[src/rtl/clock_pkg.sv]
// rtl/clock_pkg.sv - shared types and limits for the time-of-day counter
// Purpose: FSM state encoding, packed two-digit BCD type, field limits and a
//          helper that converts an integer limit into packed BCD.
// Ports:   none (package).
package clock_pkg;

    typedef enum logic [1:0] {
        RUN      = 2'd0,
        SET_HOUR = 2'd1,
        SET_MIN  = 2'd2
    } clk_state_t;

    typedef logic [7:0] bcd2_t;

    localparam int SEC_MAX = 59;
    localparam int MIN_MAX = 59;

    // Split a 0..99 integer into tens/ones nibbles.
    function automatic bcd2_t to_bcd2(input int value);
        logic [3:0] tens;
        logic [3:0] ones;
        tens = 4'(value / 10);
        ones = 4'(value % 10);
        return {tens, ones};
    endfunction

endpackage

[src/rtl/bcd2_counter.sv]
// rtl/bcd2_counter.sv - two-digit packed-BCD counter with wrap at MAX
// Purpose: counts 00..MAX in packed BCD, one step per cycle with en high.
// Ports:   mclk  - clock, rising edge
//          reset - asynchronous, active-low
//          en    - advance by one
//          clr   - synchronous clear to 00, overrides en
//          q     - registered count, [7:4] tens, [3:0] ones
//          wrap  - combinational: en high while q equals MAX
module bcd2_counter
    import clock_pkg::*;
#(
    parameter int MAX = 59
) (
    input  logic  mclk,
    input  logic  reset,
    input  logic  en,
    input  logic  clr,
    output bcd2_t q,
    output logic  wrap
);

    localparam bcd2_t MAX_BCD = to_bcd2(MAX);

    logic [3:0] tens;
    logic [3:0] ones;
    logic       non_bcd;
    bcd2_t      q_next;

    assign tens    = q[7:4];
    assign ones    = q[3:0];
    assign non_bcd = (tens > 4'd9) || (ones > 4'd9);
    assign wrap    = en && (q == MAX_BCD);

    always_comb begin
        q_next = q;
        if (clr) begin
            q_next = 8'h00;
        end else if (en) begin
            // A corrupted digit recovers to 00 rather than counting onward.
            if (non_bcd || (q == MAX_BCD)) begin
                q_next = 8'h00;
            end else if (ones == 4'd9) begin
                q_next = {4'(tens + 4'd1), 4'd0};
            end else begin
                q_next = {tens, 4'(ones + 4'd1)};
            end
        end
    end

    always_ff @(posedge mclk or negedge reset) begin
        if (!reset) begin
            q <= 8'h00;
        end else begin
            q <= q_next;
        end
    end

endmodule

[src/rtl/hms_time_counter.sv]
// rtl/hms_time_counter.sv - BCD hours:minutes:seconds counter with set mode
// Purpose: counts time of day from a 1 Hz tick; mode/inc buttons set hours
//          and minutes.
// Ports:   mclk     - clock, rising edge
//          reset    - asynchronous, active-low
//          tick     - 1 Hz one-cycle enable
//          mode     - one-cycle pulse, advances RUN -> SET_HOUR -> SET_MIN
//          inc      - one-cycle pulse, increments the field being set
//          sec_bcd  - seconds, packed BCD
//          min_bcd  - minutes, packed BCD
//          hour_bcd - hours, packed BCD
//          state    - 0 RUN, 1 SET_HOUR, 2 SET_MIN
//          day_rco  - one-cycle pulse coincident with the 00:00:00 rollover
module hms_time_counter
    import clock_pkg::*;
#(
    parameter int HOUR_MAX = 23
) (
    input  logic       mclk,
    input  logic       reset,
    input  logic       tick,
    input  logic       mode,
    input  logic       inc,
    output logic [7:0] sec_bcd,
    output logic [7:0] min_bcd,
    output logic [7:0] hour_bcd,
    output logic [1:0] state,
    output logic       day_rco
);

    clk_state_t state_q;
    clk_state_t state_d;

    logic run;
    logic sec_en;
    logic min_en;
    logic hour_en;
    logic sec_clr;
    logic sec_wrap;
    logic min_wrap;
    logic hour_wrap;

    assign run = (state_q == RUN);

    // In RUN the carry chain drives each field; in set states only inc drives
    // the selected field, and a coincident mode pulse drops the inc.
    assign sec_en  = run && tick;
    assign min_en  = run ? sec_wrap : ((state_q == SET_MIN) && inc && !mode);
    assign hour_en = run ? min_wrap : ((state_q == SET_HOUR) && inc && !mode);
    assign sec_clr = (state_q == SET_MIN) && mode;

    always_comb begin
        state_d = state_q;
        case (state_q)
            RUN:      if (mode) state_d = SET_HOUR;
            SET_HOUR: if (mode) state_d = SET_MIN;
            SET_MIN:  if (mode) state_d = RUN;
            default:  state_d = RUN;
        endcase
    end

    always_ff @(posedge mclk or negedge reset) begin
        if (!reset) begin
            state_q <= RUN;
            day_rco <= 1'b0;
        end else begin
            state_q <= state_d;
            // Hour wraps while setting must not look like a new day.
            day_rco <= run && hour_wrap;
        end
    end

    assign state = state_q;

    bcd2_counter #(.MAX(SEC_MAX)) u_sec (
        .mclk  (mclk),
        .reset (reset),
        .en    (sec_en),
        .clr   (sec_clr),
        .q     (sec_bcd),
        .wrap  (sec_wrap)
    );

    bcd2_counter #(.MAX(MIN_MAX)) u_min (
        .mclk  (mclk),
        .reset (reset),
        .en    (min_en),
        .clr   (1'b0),
        .q     (min_bcd),
        .wrap  (min_wrap)
    );

    bcd2_counter #(.MAX(HOUR_MAX)) u_hour (
        .mclk  (mclk),
        .reset (reset),
        .en    (hour_en),
        .clr   (1'b0),
        .q     (hour_bcd),
        .wrap  (hour_wrap)
    );

endmodule

[config.mk]
export PLATFORM = asap7
export DESIGN_NAME = hms_time_counter
export DESIGN_NICKNAME = d
export VERILOG_FILES = /design/src/rtl/clock_pkg.sv /design/src/rtl/bcd2_counter.sv /design/src/rtl/hms_time_counter.sv
export SDC_FILE = /design/constraint.sdc
export NUM_CORES = 1
export LEC_CHECK = 0
export ABC_CLOCK_PERIOD_IN_PS = 210
export BUFFER_PORTS_ARGS = -buffer_cell BUFx2_ASAP7_75t_R
export CORE_AREA = 1 1 9.5 11.4
export CORNER = BC
export CTS_BUF_LIST = BUFx8_ASAP7_75t_R
export DETAILED_ROUTE_END_ITERATION = 8
export DIE_AREA = 0 0 10.5 12.4
export HOLD_SLACK_MARGIN = 5.0
export PLACE_DENSITY_LB_ADDON = 0.2
export REMOVE_ABC_BUFFERS = 1
export SYNTH_ARGS = -nofsm -noshare
export SYNTH_HDL_FRONTEND = slang
export SYNTH_SLANG_ARGS = --single-unit
[constraint.sdc]
# times in ps, capacitances in fF
create_clock -name mclk -period 210 [get_ports mclk]
set_clock_uncertainty 10 [all_clocks]
set_input_delay 52.5 -clock mclk [delete_from_list [all_inputs] [get_ports mclk]]
set_output_delay 52.5 -clock mclk [all_outputs]
set_load 2 [all_outputs]
# Yosys cells after proc, flatten, opt, wreduce, memory -nomap -nowiden
# Index checks and enable logic that the tools add are counted.
[totals]
input_bits = 5
output_inout_bits = 27
wordCells = 71
regBits = 27
[op_classes]
eq_ne = 11
reduce_logical = 26
mux = 14
n_lt_le_gt_ge = 6
addsub = 6
[ops]
columns = ["operator", "n"]
rows = [
  ["8-bit two-way mux", 8],
  ["4-bit by 1-bit adder with 4-bit output, second input constant", 6],
  ["4-bit > comparator, second input constant", 6],
  ["8-bit by 7-bit equality test with 1-bit output, second input constant", 2],
  ["4-bit equality test, second input constant", 3],
  ["1-bit logical AND", 10],
  ["8-bit by 6-bit equality test with 1-bit output, second input constant", 1],
  ["1-bit logical OR", 6],
  ["2-bit two-way mux", 3],
  ["2-bit inequality test, second input constant", 3],
  ["2-bit case mux with 3 select lines", 1],
  ["2-bit AND reduction", 3],
  ["2-bit nonzero test", 3],
  ["3-bit AND reduction", 1],
  ["3-bit nonzero test", 1],
  ["2-bit by 1-bit equality test with 1-bit output, second input constant", 1],
  ["2-bit equality test, second input constant", 1],
  ["2-bit zero test", 1],
  ["1-bit two-way mux", 2],
  ["1-bit zero test", 1],
]

# Longest topological paths before layout
# Gate-level depths: netlist of the first run.
[logic_depth]
depth_word = 8
mapped_depth = 7
depth_no_buf = 5

# Hierarchy
# Synthesis of the first run repeated with hierarchy kept, for this count alone.
[hier_totals]
hier_cells = 209
area_unflattened_um2 = 26.856
[by_module_without_submodules]
columns = ["module", "area_per_inst_um2", "instances", "cells_per_inst"]
rows = [
  ["bcd2_counter (u_min ...)", 7.859, 2, 62],
  ["bcd2_counter (u_hour)", 8.442, 1, 64],
  ["hms_time_counter", 2.697, 1, 21],
]

# Worst setup path after synthesis of the first run
# OpenSTA, ideal clock, no wires.
[synth_path]
path_kind = "reg2reg"
startpoint = "register state_q[1] (netlist: state[1])"
endpoint = "register u_hour.q[6]"
setup_slack_ps = 4.6
stages_incl_launch_ff = 6
t_arrival_ps = 180.4
synth_period_minus_slack_ps = 205.4
path_buffers = 1
setup_time_ps = 14.9
cell_sequence = "DFFASRHQNx1 -> BUFx2 -> AND5x1 -> AND5x1 -> OA21x2 -> AO32x1"
[synth_between]
elab_chain_len = 7
elab_cells_between_ends = 13
[synth_lines]
columns = ["item", "line_no", "source"]
rows = [
  ["start: declaration", "hms_time_counter.sv:31", "clk_state_t state_q;"],
  ["start signal: assignment", "hms_time_counter.sv:67", "state_q <= state_d;"],
  ["2-bit equality test or 2-bit zero test (tied branches)", "hms_time_counter.sv:48, hms_time_counter.sv:43", ""],
  ["1-bit logical AND (on tied branches)", "hms_time_counter.sv:48, hms_time_counter.sv:47", ""],
  ["1-bit logical AND (on tied branches)", "hms_time_counter.sv:48, bcd2_counter.sv:32", ""],
  ["1-bit two-way mux", "hms_time_counter.sv:48", "assign min_en = run ? sec_wrap : ((state_q == SET_MIN) && inc && !mode);"],
  ["1-bit logical AND", "bcd2_counter.sv:32", "assign wrap = en && (q == MAX_BCD);"],
  ["1-bit two-way mux *", "hms_time_counter.sv:49", "assign hour_en = run ? min_wrap : ((state_q == SET_HOUR) && inc && !mode);"],
  ["2-bit AND reduction (no line) *", "--", ""],
  ["end signal: assignment", "bcd2_counter.sv:54", "q <= q_next;"],
  ["end: declaration", "bcd2_counter.sv:18", "output bcd2_t q,"],
]
# Mark *: on every way between the ends. The rest lies on a longest branch, timed or not.
# A chain may end at the register's enable or synchronous reset.

# Worst setup path in the final report of the first run
[layout_path]
startpoint = "register state_q[0] (netlist: state[0])"
endpoint = "register u_hour.q[6]"
# The elaborated chain is that of the path after synthesis.

==> results of run 1 <==
cells in the mapped netlist (2+ instances only):
cell type	number	area share (%)
AO221x1_ASAP7_75t_R	4	2.2
INVx1_ASAP7_75t_R	22	3.6
AND2x2_ASAP7_75t_R	11	3.6
BUFx3_ASAP7_75t_R	2	0.65
AND5x1_ASAP7_75t_R	3	1.3
INVx2_ASAP7_75t_R	6	1.3
AO22x1_ASAP7_75t_R	2	0.98
OR3x1_ASAP7_75t_R	10	3.3
NAND2x1_ASAP7_75t_R	10	3.3
AO32x1_ASAP7_75t_R	6	2.6
XNOR2x2_ASAP7_75t_R	2	1.2
AO21x1_ASAP7_75t_R	22	7.2
OA21x2_ASAP7_75t_R	9	3.4
AND3x1_ASAP7_75t_R	11	3.6
AOI211x1_ASAP7_75t_R	2	1.3
OR5x1_ASAP7_75t_R	2	0.87
AOI21x1_ASAP7_75t_R	2	0.87
OR4x1_ASAP7_75t_R	5	1.9
DFFASRHQNx1_ASAP7_75t_R	27	38
AND4x1_ASAP7_75t_R	11	4.2
OR2x2_ASAP7_75t_R	3	0.98
BUFx2_ASAP7_75t_R	4	1.1
NOR2x1_ASAP7_75t_R	10	3.3
OA211x2_ASAP7_75t_R	2	0.87
worst paths after layout:
| check | from | end | cells after the start |
|---|---|---|---|
| max | state[0] | u_hour.q[6] | 6 |
| min | reset | u_sec.q[1] | 1 |
| min reg2reg | u_hour.q[3] | u_hour.q[3] | 1 |
| max in group asynchronous | reset | u_min.q[6] | 1 |
| min in group mclk | mode | state[1] | 4 |
| max reg2reg | state[0] | u_hour.q[6] | 6 |
flip-flops by register name (all words and copies together), names as in the netlist:
register / count
u_min.q: 8
state: 2
day_rco: 1
u_hour.q: 8
u_sec.q: 8
report_power, final:
group / switching, mW / internal (mW)
Clock: 0.0621 / 0.0664
Sequential: 0.0543 / 0.230
Combinational: 0.326 / 0.337
Total: 0.442 / 0.633
area by class of cell:
cell class | count | area share, %
Clock inverter | 1 | 0.120
Tap cell | 76 | 6.10
Sequential cell | 27 | 28.2
Multi-Input combinational cell | 138 | 39.8
Tie cell | 27 | 3.25
Inverter | 30 | 4.05
Clock buffer | 3 | 1.44
Timing Repair Buffer | 74 | 17.0
metal layers:
metal | global-route usage [%] | part of all wire (%) | routed length (um)
M7 | 0 | 0 | 0
M6 | 0 | 0 | 0
M5 | 1.79 | 2.8 | 18
M3 | 12.6 | 51 | 321
M4 | 1.33 | 6.0 | 38
M2 | 13.4 | 40 | 254
metrics by stage:
step	TNS (ps)	cell area, um2
floorplan	-115	27.3
global placement	-21.5	35.2
detailed placement	-38.6	35.2
CTS	0	35.9
global route	-1.29	36.3
finish	0	36.3
critical path: stages, from the launching register on:
cell                     delay [ps]
DFFASRHQNx1_ASAP7_75t_R          46
BUFx3_ASAP7_75t_R                18
NAND3x2_ASAP7_75t_R               8
OR4x1_ASAP7_75t_R                26
OR5x2_ASAP7_75t_R                46
AO221x1_ASAP7_75t_R              26
AO32x1_ASAP7_75t_R               22
cells by family after synthesis:
kind of cell | count (synthesis) | share of synthesized area, %
other cells | 1 | 0.163
compound gates | 55 | 23.4
flops | 27 | 38.2
xor+xnor | 2 | 1.20
buf+inv | 37 | 7.79
simple gates | 81 | 29.2
what timing repair did:
| item | CTS | global route |
|---|---|---|
| hold buffers | 0 | 0 |
| setup buffers | 2 | 3 |
| endpoints found under the setup margin | 5 | 9 |
| resized for setup | 1 | 1 |
==> flow_summary_export.csv, run 1 <==
group,metric,value,unit
detailed_routing,routed_vias_inst,6.14,
power,cellLeakagePower,20.7,nW
power,report.power.total,1.08,mW
detailed_routing,drt_pass1_iterations,4,
floorplan,core_box_area,86.4,um2
cells_and_area,sequential_cell_area,10.2,um2
clock_network,clock-root-buffer,"BUFx8_ASAP7_75t_R",
run_status,outcome,"finished clean",
grt,grt_start_max_net_pins,28,
cells_and_area,layout_commonest_cell,"BUFx3_ASAP7_75t_R",
detailed_routing,drtIter0Drc,54,
cells_and_area,final_net_count,306,
timing,slew_headroom,71.8,%
worst_setup_path,critical_path.max_fanout,8,
detailed_routing,dr_total_vias,2307,
worst_setup_path,worst_ep_required_time,231,ps
place,gpl.final_weighted_congestion,0.525,
detailed_routing,drt.antenna.violating_nets,0,
cells_and_area,final_cells,376,
cells_and_area,most-common-layout-cells,"BUFx3_ASAP7_75t_R (40), BUFx2_ASAP7_75t_R (31), DFFASRHQNx1_ASAP7_75t_R (27), TIEHIx1_ASAP7_75t_R (27), INVx1_ASAP7_75t_R (23)",
logic_synthesis,synth_async_sr_flop_share,100,%
clock_network,clock_sink_count,27,
cells_and_area,filler_cell_count,486,
clock_network,clock_latency,36,ps
cells_and_area,antennaDiodeCount,0,
place,detailedPlacementHpwl,492,um
grt,grtUsageTotal,5.98,%
timing,worstMarginPinSlew,90.3,ps
cells_and_area,synthToLayoutAreaGrowth,35.8,%
run,max-cap-violations,0,
place,numPlacedInstances,367,
floorplan,ios,32,
floorplan,fp.dieH,12.4,um
clock_network,path_clk_slew,15,ps
logic_synthesis,syn_area,26.8,um2
place,detailedPlace.worstSlack,-10.8,ps
timing,period_needed,207,ps
floorplan,fp-row-count,38,
clock_network,h-tree-depth,1,
timing,maxClockFrequency,4830,MHz
worst_setup_path,setup.worst_path.end_class,"flip-flop",
logic_synthesis,synthesis.area_per_instance,0.132,um2
floorplan,fp.dieW,10.5,um
grt,global_route_wire_length_before_repair,1.00,mm
logic_synthesis,netlist_instances,203,
detailed_routing,average_wire_per_standard_cell,1.68,um
floorplan,die_area,130,um2
clock_network,clock_tree_from_tritoncts,"built",
logic_synthesis,synth_flop_type,"DFFASRHQNx1_ASAP7_75t_R",
worst_setup_path,critical_path_arrival,228,ps
worst_setup_path,worstSetupPathType,"flip-flop to flip-flop",
timing,final-hold-violation-count,0,
timing,grt_setup_unrepaired,"yes",
floorplan,initial_utilization,31.0,%
timing,fraction_of_the_cycle_the_final_worst_path_needs,98.5,%
clock_network,tritoncts.num_buffers,3,
logic_synthesis,yosys_register_bits,27,
logic_synthesis,netlist-cell-type-count,39,
cells_and_area,drive_above_1_share,40.7,%
power,power.ir.vdd_worst,7300,uV
place,placement.io_buffers,31,
logic_synthesis,synth.yosys.warnings,1,
worst_hold_path,hold_path.class,"primary input to asynchronous set/reset pin",
timing,hold_ws,19.4,ps
power,power_per_cell_area,29600,nW/um2
worst_setup_path,setup.reg_to_reg.worst_slack,3,ps
grt,grt_remaining_overflow,0,
worst_setup_path,crit_path_start_kind,"flip-flop",
timing,fin_ws,3.07,ps
clock_network,cts-root-to-sink-buffers,2,
timing,final_max_slew_viol_count,0,
timing,setup-violations-final,0,
cells_and_area,multi_input_gate_area,14.5,um2
cells_and_area,finalCoreUtilization,42.1,%
grt,number_of_global_route_vias_before_repair,2157,
detailed_routing,totalWireLength,633,um
detailed_routing,drc,0,
logic_synthesis,synth_seq_area_share,38.2,%
Note: power is estimated with default switching activity, not from simulation.
==> run 2: changes to the inputs <==
--- a/config.mk
+++ b/config.mk
@@ -7,11 +7,12 @@
 export LEC_CHECK = 0
 export ABC_CLOCK_PERIOD_IN_PS = 210
 export BUFFER_PORTS_ARGS = -buffer_cell BUFx2_ASAP7_75t_R
-export CORE_AREA = 1 1 9.5 11.4
+export CORE_AREA = 1 1 8.2 9.8
 export CORNER = BC
 export CTS_BUF_LIST = BUFx8_ASAP7_75t_R
+export CTS_CLUSTER_DIAMETER = 15
 export DETAILED_ROUTE_END_ITERATION = 8
-export DIE_AREA = 0 0 10.5 12.4
+export DIE_AREA = 0 0 9.2 10.8
 export HOLD_SLACK_MARGIN = 5.0
 export PLACE_DENSITY_LB_ADDON = 0.2
 export REMOVE_ABC_BUFFERS = 1
==> run 2 against run 1 <==
Effect of this change:
- worst hold slack worse by 1.9 ps
- clock-buffer cell count stayed put
- global-route usage is 1.3 points higher
- via count is 1.4% higher
- largest power group unchanged
- largest cell class unchanged
- critical path depth is 1 lower
- sequential share of layout area is 0.64 points higher
==> flow_summary_export.csv, run 2 (synthesis gave the netlist of run 1 again) <==
group,metric,value,unit
run_status,outcome,"finished clean",
worst_setup_path,setup.worst_path.end_class,"flip-flop",
power,power.ir.vdd_worst,6170,uV
floorplan,die_area,99.4,um2
timing,fraction_of_the_cycle_the_final_worst_path_needs,98.2,%
grt,grtUsageTotal,7.23,%
run,max-cap-violations,0,
detailed_routing,drt.antenna.violating_nets,0,
floorplan,ios,32,
detailed_routing,drt_pass1_iterations,4,
cells_and_area,antennaDiodeCount,0,
worst_setup_path,critPathLaunch,"u_sec.q[5]",
timing,final-hold-violation-count,0,
grt,grt_start_max_net_pins,28,
worst_setup_path,worstSetupPathType,"flip-flop to flip-flop",
cells_and_area,most-common-layout-cells,"BUFx3_ASAP7_75t_R (36), BUFx2_ASAP7_75t_R (31), DFFASRHQNx1_ASAP7_75t_R (27), TIEHIx1_ASAP7_75t_R (27)",
grt,grt_busiest_layer,"M3",
floorplan,fp-row-count,32,
detailed_routing,drc,0,
detailed_routing,routed_vias_inst,6.52,
detailed_routing,drtIter0Drc,64,
floorplan,fp.dieW,9.20,um
cells_and_area,final_cells,359,
cells_and_area,synthToLayoutAreaGrowth,32.8,%
detailed_routing,totalWireLength,591,um
timing,slew_headroom,72.5,%
grt,grt_remaining_overflow,0,
worst_setup_path,critical_path_arrival,219,ps
grt,global_route_wire_length_before_repair,943,um
clock_network,cts-root-to-sink-buffers,2,
place,detailedPlacementHpwl,461,um
clock_network,clock_tree_from_tritoncts,"built",
timing,period_needed,206,ps
timing,maxClockFrequency,4850,MHz
power,report.power.total,1.07,mW
grt,m2_usage,15.4,%
clock_network,clock-root-buffer,"BUFx8_ASAP7_75t_R",
floorplan,core_box_area,61.6,um2
worst_setup_path,r2r.worst_path.cells,5,
timing,final_max_slew_viol_count,0,
timing,setup-violations-final,0,
clock_network,clock_sink_count,27,
power,power_per_cell_area,30100,nW/um2
worst_setup_path,setup.reg_to_reg.worst_slack,4,ps
timing,grt_setup_unrepaired,"no",
timing,worstMarginPinSlew,87.9,ps
worst_setup_path,critical_path.reg2reg.endpoint,"u_min.q[6]",
grt,groute.layer.m4.usage,1.54,%
cells_and_area,final_net_count,301,
worst_setup_path,critical_path.endpoint,"u_min.q[6]",
clock_network,clock_latency,36,ps
cells_and_area,biggest_registers_after_layout,"u_hour.q (8), u_min.q (8), u_sec.q (8)",
detailed_routing,average_wire_per_standard_cell,1.65,um
power,cellLeakagePower,20.1,nW
worst_setup_path,crit_path_start_kind,"flip-flop",
worst_setup_path,worst_ep_required_time,223,ps
cells_and_area,drive_above_1_share,40.0,%
place,gpl.final_weighted_congestion,0.540,
worst_hold_path,hold_path.class,"primary input to asynchronous set/reset pin",
detailed_routing,dr_total_vias,2340,
worst_setup_path,timing.rr.start,"u_sec.q[5]",
clock_network,path_clk_slew,15,ps
clock_network,h-tree-depth,1,
grt,globalRoutem3Util,16.0,%
floorplan,fp.dieH,10.8,um
worst_setup_path,critical_path.max_fanout,8,
cells_and_area,layout_commonest_cell,"BUFx3_ASAP7_75t_R",
grt,number_of_global_route_vias_before_repair,2116,
floorplan,initial_utilization,43.5,%
clock_network,tritoncts.num_buffers,3,
place,numPlacedInstances,351,
place,placement.io_buffers,31,
==> run 2: cell count changes in the layout (fill, tap and decap cells not counted), sizes merged <==
cell	delta
BUF	-5
==> run 2: power by group <==
group	total, mW	internal [mW]	switching (mW)
clock	0.132	0.0682	0.0641
combinational	0.650	0.329	0.321
sequential	0.288	0.230	0.0580
total	1.07	0.627	0.443
==> run 2: metrics by stage <==
step	setup TNS [ps]	util [%]	worst slack (ps)	area (um2)	hold slack, ps
global route	0	57.7	0.700	35.5	19.9
global placement	-7.81	56.0	-3.93	34.5	46.4
detailed placement	-13.4	56.0	-6.46	34.5	46.9
finish	0	57.7	3.87	35.5	17.6
CTS	0	57.2	0.491	35.2	19.8
floorplan	-115	-	-16.7	27.3	25.6
==> run 2: per-layer routing <==
layer	wire, um	up-vias
M3	312	130
M6	0	0
M1	-	892
M4	46	20
M5	18	0
M2	214	1298
M7	0	-
==> run 2: how the worst min path moves through the flow <==
stage	from	to	slack, ps	depth (start not counted)
CTS	reset	u_hour.q[4]	20	1
global placement	u_sec.q[5]	u_sec.q[5]	46	2
finish	reset	u_hour.q[4]	18	1
global route	reset	u_hour.q[4]	20	1
floorplan	reset	day_rco	26	0
detailed placement	u_sec.q[5]	u_sec.q[5]	47	2
==> run 2: repair_timing <==
action | 4_1_cts | 5_1_grt
endpoints found under the setup margin | 2 | 3
setup buffers | 1 | 3
hold buffers | 0 | 0
gates cloned | 0 | 0
resized for setup | 1 | 1
pin swaps | 0 | 0
==> run 2: final cells by class <==
class | count | area [um2]
fill | 343 | 26.0
multi-input combinational | 138 | 14.5
sequential | 27 | 10.2
timing repair buffer | 69 | 5.70
tap | 64 | 1.87
inverter | 30 | 1.47
tie | 27 | 1.18
clock buffer | 3 | 0.525
clock inverter | 1 | 0.0875
==> run 2: critical path, cell delays in order, from the launching register on <==
cell	delay, ps
DFFASRHQNx1_ASAP7_75t_R	49
BUFx3_ASAP7_75t_R	20
AND4x1_ASAP7_75t_R	33
AO33x2_ASAP7_75t_R	37
AND3x1_ASAP7_75t_R	23
AO32x1_ASAP7_75t_R	19
==> run 3: changes to the inputs <==
--- a/config.mk
+++ b/config.mk
@@ -18,4 +18,6 @@
 export REMOVE_ABC_BUFFERS = 1
 export SYNTH_ARGS = -nofsm -noshare
 export SYNTH_HDL_FRONTEND = slang
+export SYNTH_HIERARCHICAL = 1
+export SYNTH_MINIMUM_KEEP_SIZE = 0
 export SYNTH_SLANG_ARGS = --single-unit
==> run 3 against run 2 <==
Effect of this change:
- the flow now finishes with violations (setup timing)
- register-to-register slack got worse by 63 ps
- clock power barely moved
- non-clock buffer count fell by 3
- largest power group unchanged
- critical path depth rose by 7
- area after synthesis rose by 0.33%
- worst setup slack got worse by 63 ps
- cell count rose by 1.1%
- fmax fell by 24%
- sequential cell count did not move
==> flow_summary_export.csv, run 3 <==
group,metric,value,unit
timing,hold_ws,18.3,ps
cells_and_area,drive_above_1_share,44.5,%
timing,setup-violations-final,16,
clock_network,cts_hold_buffers,0,
worst_setup_path,slowest_delay,44,ps
cells_and_area,antennaDiodeCount,0,
grt,grtUsageTotal,6.80,%
place,placement.io_buffers,31,
logic_synthesis,yosys_register_bits,27,
grt,global_route_wire_length_before_repair,892,um
run,max-cap-violations,0,
timing,final_max_slew_viol_count,0,
timing,final-hold-violation-count,0,
power,cellLeakagePower,20.6,nW
detailed_routing,drc,0,
timing,slew_headroom,72.6,%
logic_synthesis,synth_flop_type,"DFFASRHQNx1_ASAP7_75t_R",
logic_synthesis,combinational_family_with_the_most_area_after_synthesis,"simple AND/OR/NAND/NOR gates",
cells_and_area,layout_commonest_cell,"BUFx3_ASAP7_75t_R",
floorplan,fp.dieW,9.20,um
cells_and_area,synthToLayoutAreaGrowth,31.7,%
logic_synthesis,synth-xor-area-share,2.39,%
timing,fin_ws,-59.5,ps
logic_synthesis,synth_simple_gate_area_share,28.7,%
cells_and_area,biggest_registers_after_layout,"u_hour/q (8), u_min/q (8), u_sec/q (8)",
worst_setup_path,setup.worst_path.end_class,"flip-flop",
logic_synthesis,area_leader_netlist,"DFFASRHQNx1_ASAP7_75t_R",
clock_network,clock_tree_from_tritoncts,"built",
logic_synthesis,synth_largest_type_area_fraction,38.1,%
logic_synthesis,synth_async_sr_flop_share,100,%
floorplan,fp-row-count,32,
floorplan,initial_utilization,43.6,%
worst_setup_path,worst_ep_required_time,224,ps
worst_hold_path,hold_path.class,"primary input to asynchronous set/reset pin",
logic_synthesis,synth.area.top_cells,"DFFASRHQNx1_ASAP7_75t_R (38%), AO21x1_ASAP7_75t_R (5.5%), AND2x2_ASAP7_75t_R (4.9%)",
timing,grt_setup_unrepaired,"yes",
clock_network,path_clk_slew,16,ps
worst_setup_path,worstSetupPathType,"flip-flop to flip-flop",
clock_network,clock_latency,36,ps
grt,grt_start_max_net_pins,28,
clock_network,cts-root-to-sink-buffers,2,
worst_setup_path,critical_path.n_buffers_inverters,3,
floorplan,fp.dieH,10.8,um
power,report.power.total,0.798,mW
power,power.ir.vdd_worst,6590,uV
place,dpl_cell_area,34.2,um2
place,detailedPlacementHpwl,415,um
worst_setup_path,critical_path.max_fanout,4,
logic_synthesis,synthesis.area_per_instance,0.128,um2
clock_network,clock_sink_count,27,
detailed_routing,dr_total_vias,2120,
cells_and_area,final_net_count,305,
logic_synthesis,synth_seq_area_share,38.1,%
logic_synthesis,synth_fa_ha_area_share,0,%
grt,number_of_global_route_vias_before_repair,2054,
detailed_routing,average_wire_per_standard_cell,1.45,um
floorplan,ios,32,
place,gpl.final_weighted_congestion,0.560,
detailed_routing,routed_vias_inst,5.84,
detailed_routing,drtIter0Drc,59,
worst_setup_path,critical_path_arrival,283,ps
timing,maxClockFrequency,3710,MHz
logic_synthesis,synth_top_cells_by_count,"INVx1_ASAP7_75t_R (29), DFFASRHQNx1_ASAP7_75t_R (27), AO21x1_ASAP7_75t_R (17)",
logic_synthesis,netlist-cell-type-count,37,
logic_synthesis,synth_most_common_cell,"INVx1_ASAP7_75t_R",
logic_synthesis,synth-compound-area-share,20.2,%
clock_network,h-tree-depth,1,
run_status,outcome,"finished, violations left",
logic_synthesis,synth.yosys.warnings,35,
floorplan,die_area,99.4,um2
logic_synthesis,syn_area,26.9,um2
cells_and_area,finalCoreUtilization,57.4,%
run_status,violations,"setup timing",
power,power_per_cell_area,22600,nW/um2
detailed_routing,totalWireLength,527,um
worst_setup_path,crit_path_start_kind,"flip-flop",
worst_setup_path,critical_path.top_delay_family,"simple AND/OR/NAND/NOR gates",
logic_synthesis,netlist_instances,209,
timing,worstMarginPinSlew,87.7,ps
timing,period_needed,269,ps
timing,fin_setup_tns,-550,ps
timing,fraction_of_the_cycle_the_final_worst_path_needs,128,%
worst_setup_path,worst_path_max_delay_cell,"DFFASRHQNx1_ASAP7_75t_R",
clock_network,clock-root-buffer,"BUFx8_ASAP7_75t_R",
floorplan,core_box_area,61.6,um2
detailed_routing,drt_pass1_iterations,3,
grt,grt_remaining_overflow,0,
clock_network,tritoncts.num_buffers,3,
detailed_routing,drt.antenna.violating_nets,0,
cells_and_area,postLayoutCellArea,35.4,um2
cells_and_area,most-common-layout-cells,"BUFx3_ASAP7_75t_R (33), BUFx2_ASAP7_75t_R (31), INVx1_ASAP7_75t_R (28)",
worst_setup_path,cell_by_cell_trace_of_the_critical_path,"OR2x2 -> OR2x2 -> INVx1 -> AND4x1 -> AO32x1 -> AND4x1 -> AO21x2 -> BUFx6f -> INVx3 -> OR4x1 -> OA211x2 -> NOR2x2",
run 3: final timing paths:
| check | start | endpoint | slack [ps] | cells past startpoint |
|---|---|---|---|---|
| worst max-delay path | u_sec/q[6] | u_hour/q[7] | -59 | 12 |
| worst min-delay path | reset | u_hour/q[5] | 18 | 1 |
| worst max register to register | u_sec/q[6] | u_hour/q[7] | -59 | 12 |
| worst min register to register | state[1] | day_rco | 51 | 2 |
| max in group asynchronous | reset | u_min/q[3] | 154 | 1 |
| min in group mclk | mode | state[1] | 30 | 3 |
run 3: per-layer routing:
layer	vias up	global-route usage, %	wire length [um]
M1	851	-	-
M2	1163	14.7	202
M3	86	14.6	274
M4	20	1.66	30
M5	0	2.02	21
M6	0	0	0
M7	-	0	0
run 3: what timing repair did:
action	4_1_cts	5_1_grt
setup endpoints to repair	16	18
pin swaps	13	2
gates resized for setup	6	1
setup buffers	1	2
run 3: final cells by class:
type	instances	area, um2
Fill cell	379	26.2
Clock inverter	1	0.0875
Sequential cell	27	10.2
Tie cell	33	1.44
Tap cell	64	1.87
Clock buffer	3	0.525
Inverter	35	1.74
Timing Repair Buffer	66	5.44
Multi-Input combinational cell	134	14.0
run 3: power breakdown:
group	internal [mW]	switching, mW	total [mW]
clock	0.0682	0.0658	0.134
sequential	0.188	0.0294	0.217
combinational	0.230	0.217	0.447
run 3: worst reg2reg max path, stage delays in order (launching register included):
cell,delay [ps]
DFFASRHQNx1_ASAP7_75t_R,44
OR2x2_ASAP7_75t_R,20
OR2x2_ASAP7_75t_R,17
INVx1_ASAP7_75t_R,6
AND4x1_ASAP7_75t_R,21
AO32x1_ASAP7_75t_R,21
AND4x1_ASAP7_75t_R,22
AO21x2_ASAP7_75t_R,19
BUFx6f_ASAP7_75t_R,15
INVx3_ASAP7_75t_R,5
OR4x1_ASAP7_75t_R,23
OA211x2_ASAP7_75t_R,29
NOR2x2_ASAP7_75t_R,7
run 3: through the flow:
stage | std cells | setup WS (ps)
6_report | 363 | -59.5
5_1_grt | 363 | -69.1
4_1_cts | 362 | -60.4
3_5_place_dp | 357 | -64.6
3_3_place_gp | 357 | -62.2
2_1_floorplan | 229 | -98.8
run 3: cell families (layout without fill, tap and decap cells):
kind of cell              count (synthesis)  in the layout
buffers and inverters                    43            105
DFF                                      27             27
and+or+nand+nor                          79             79
xor gates and xnor gates                  4              4
other                                     5             33
AOI/OAI and AO/OA                        51             51
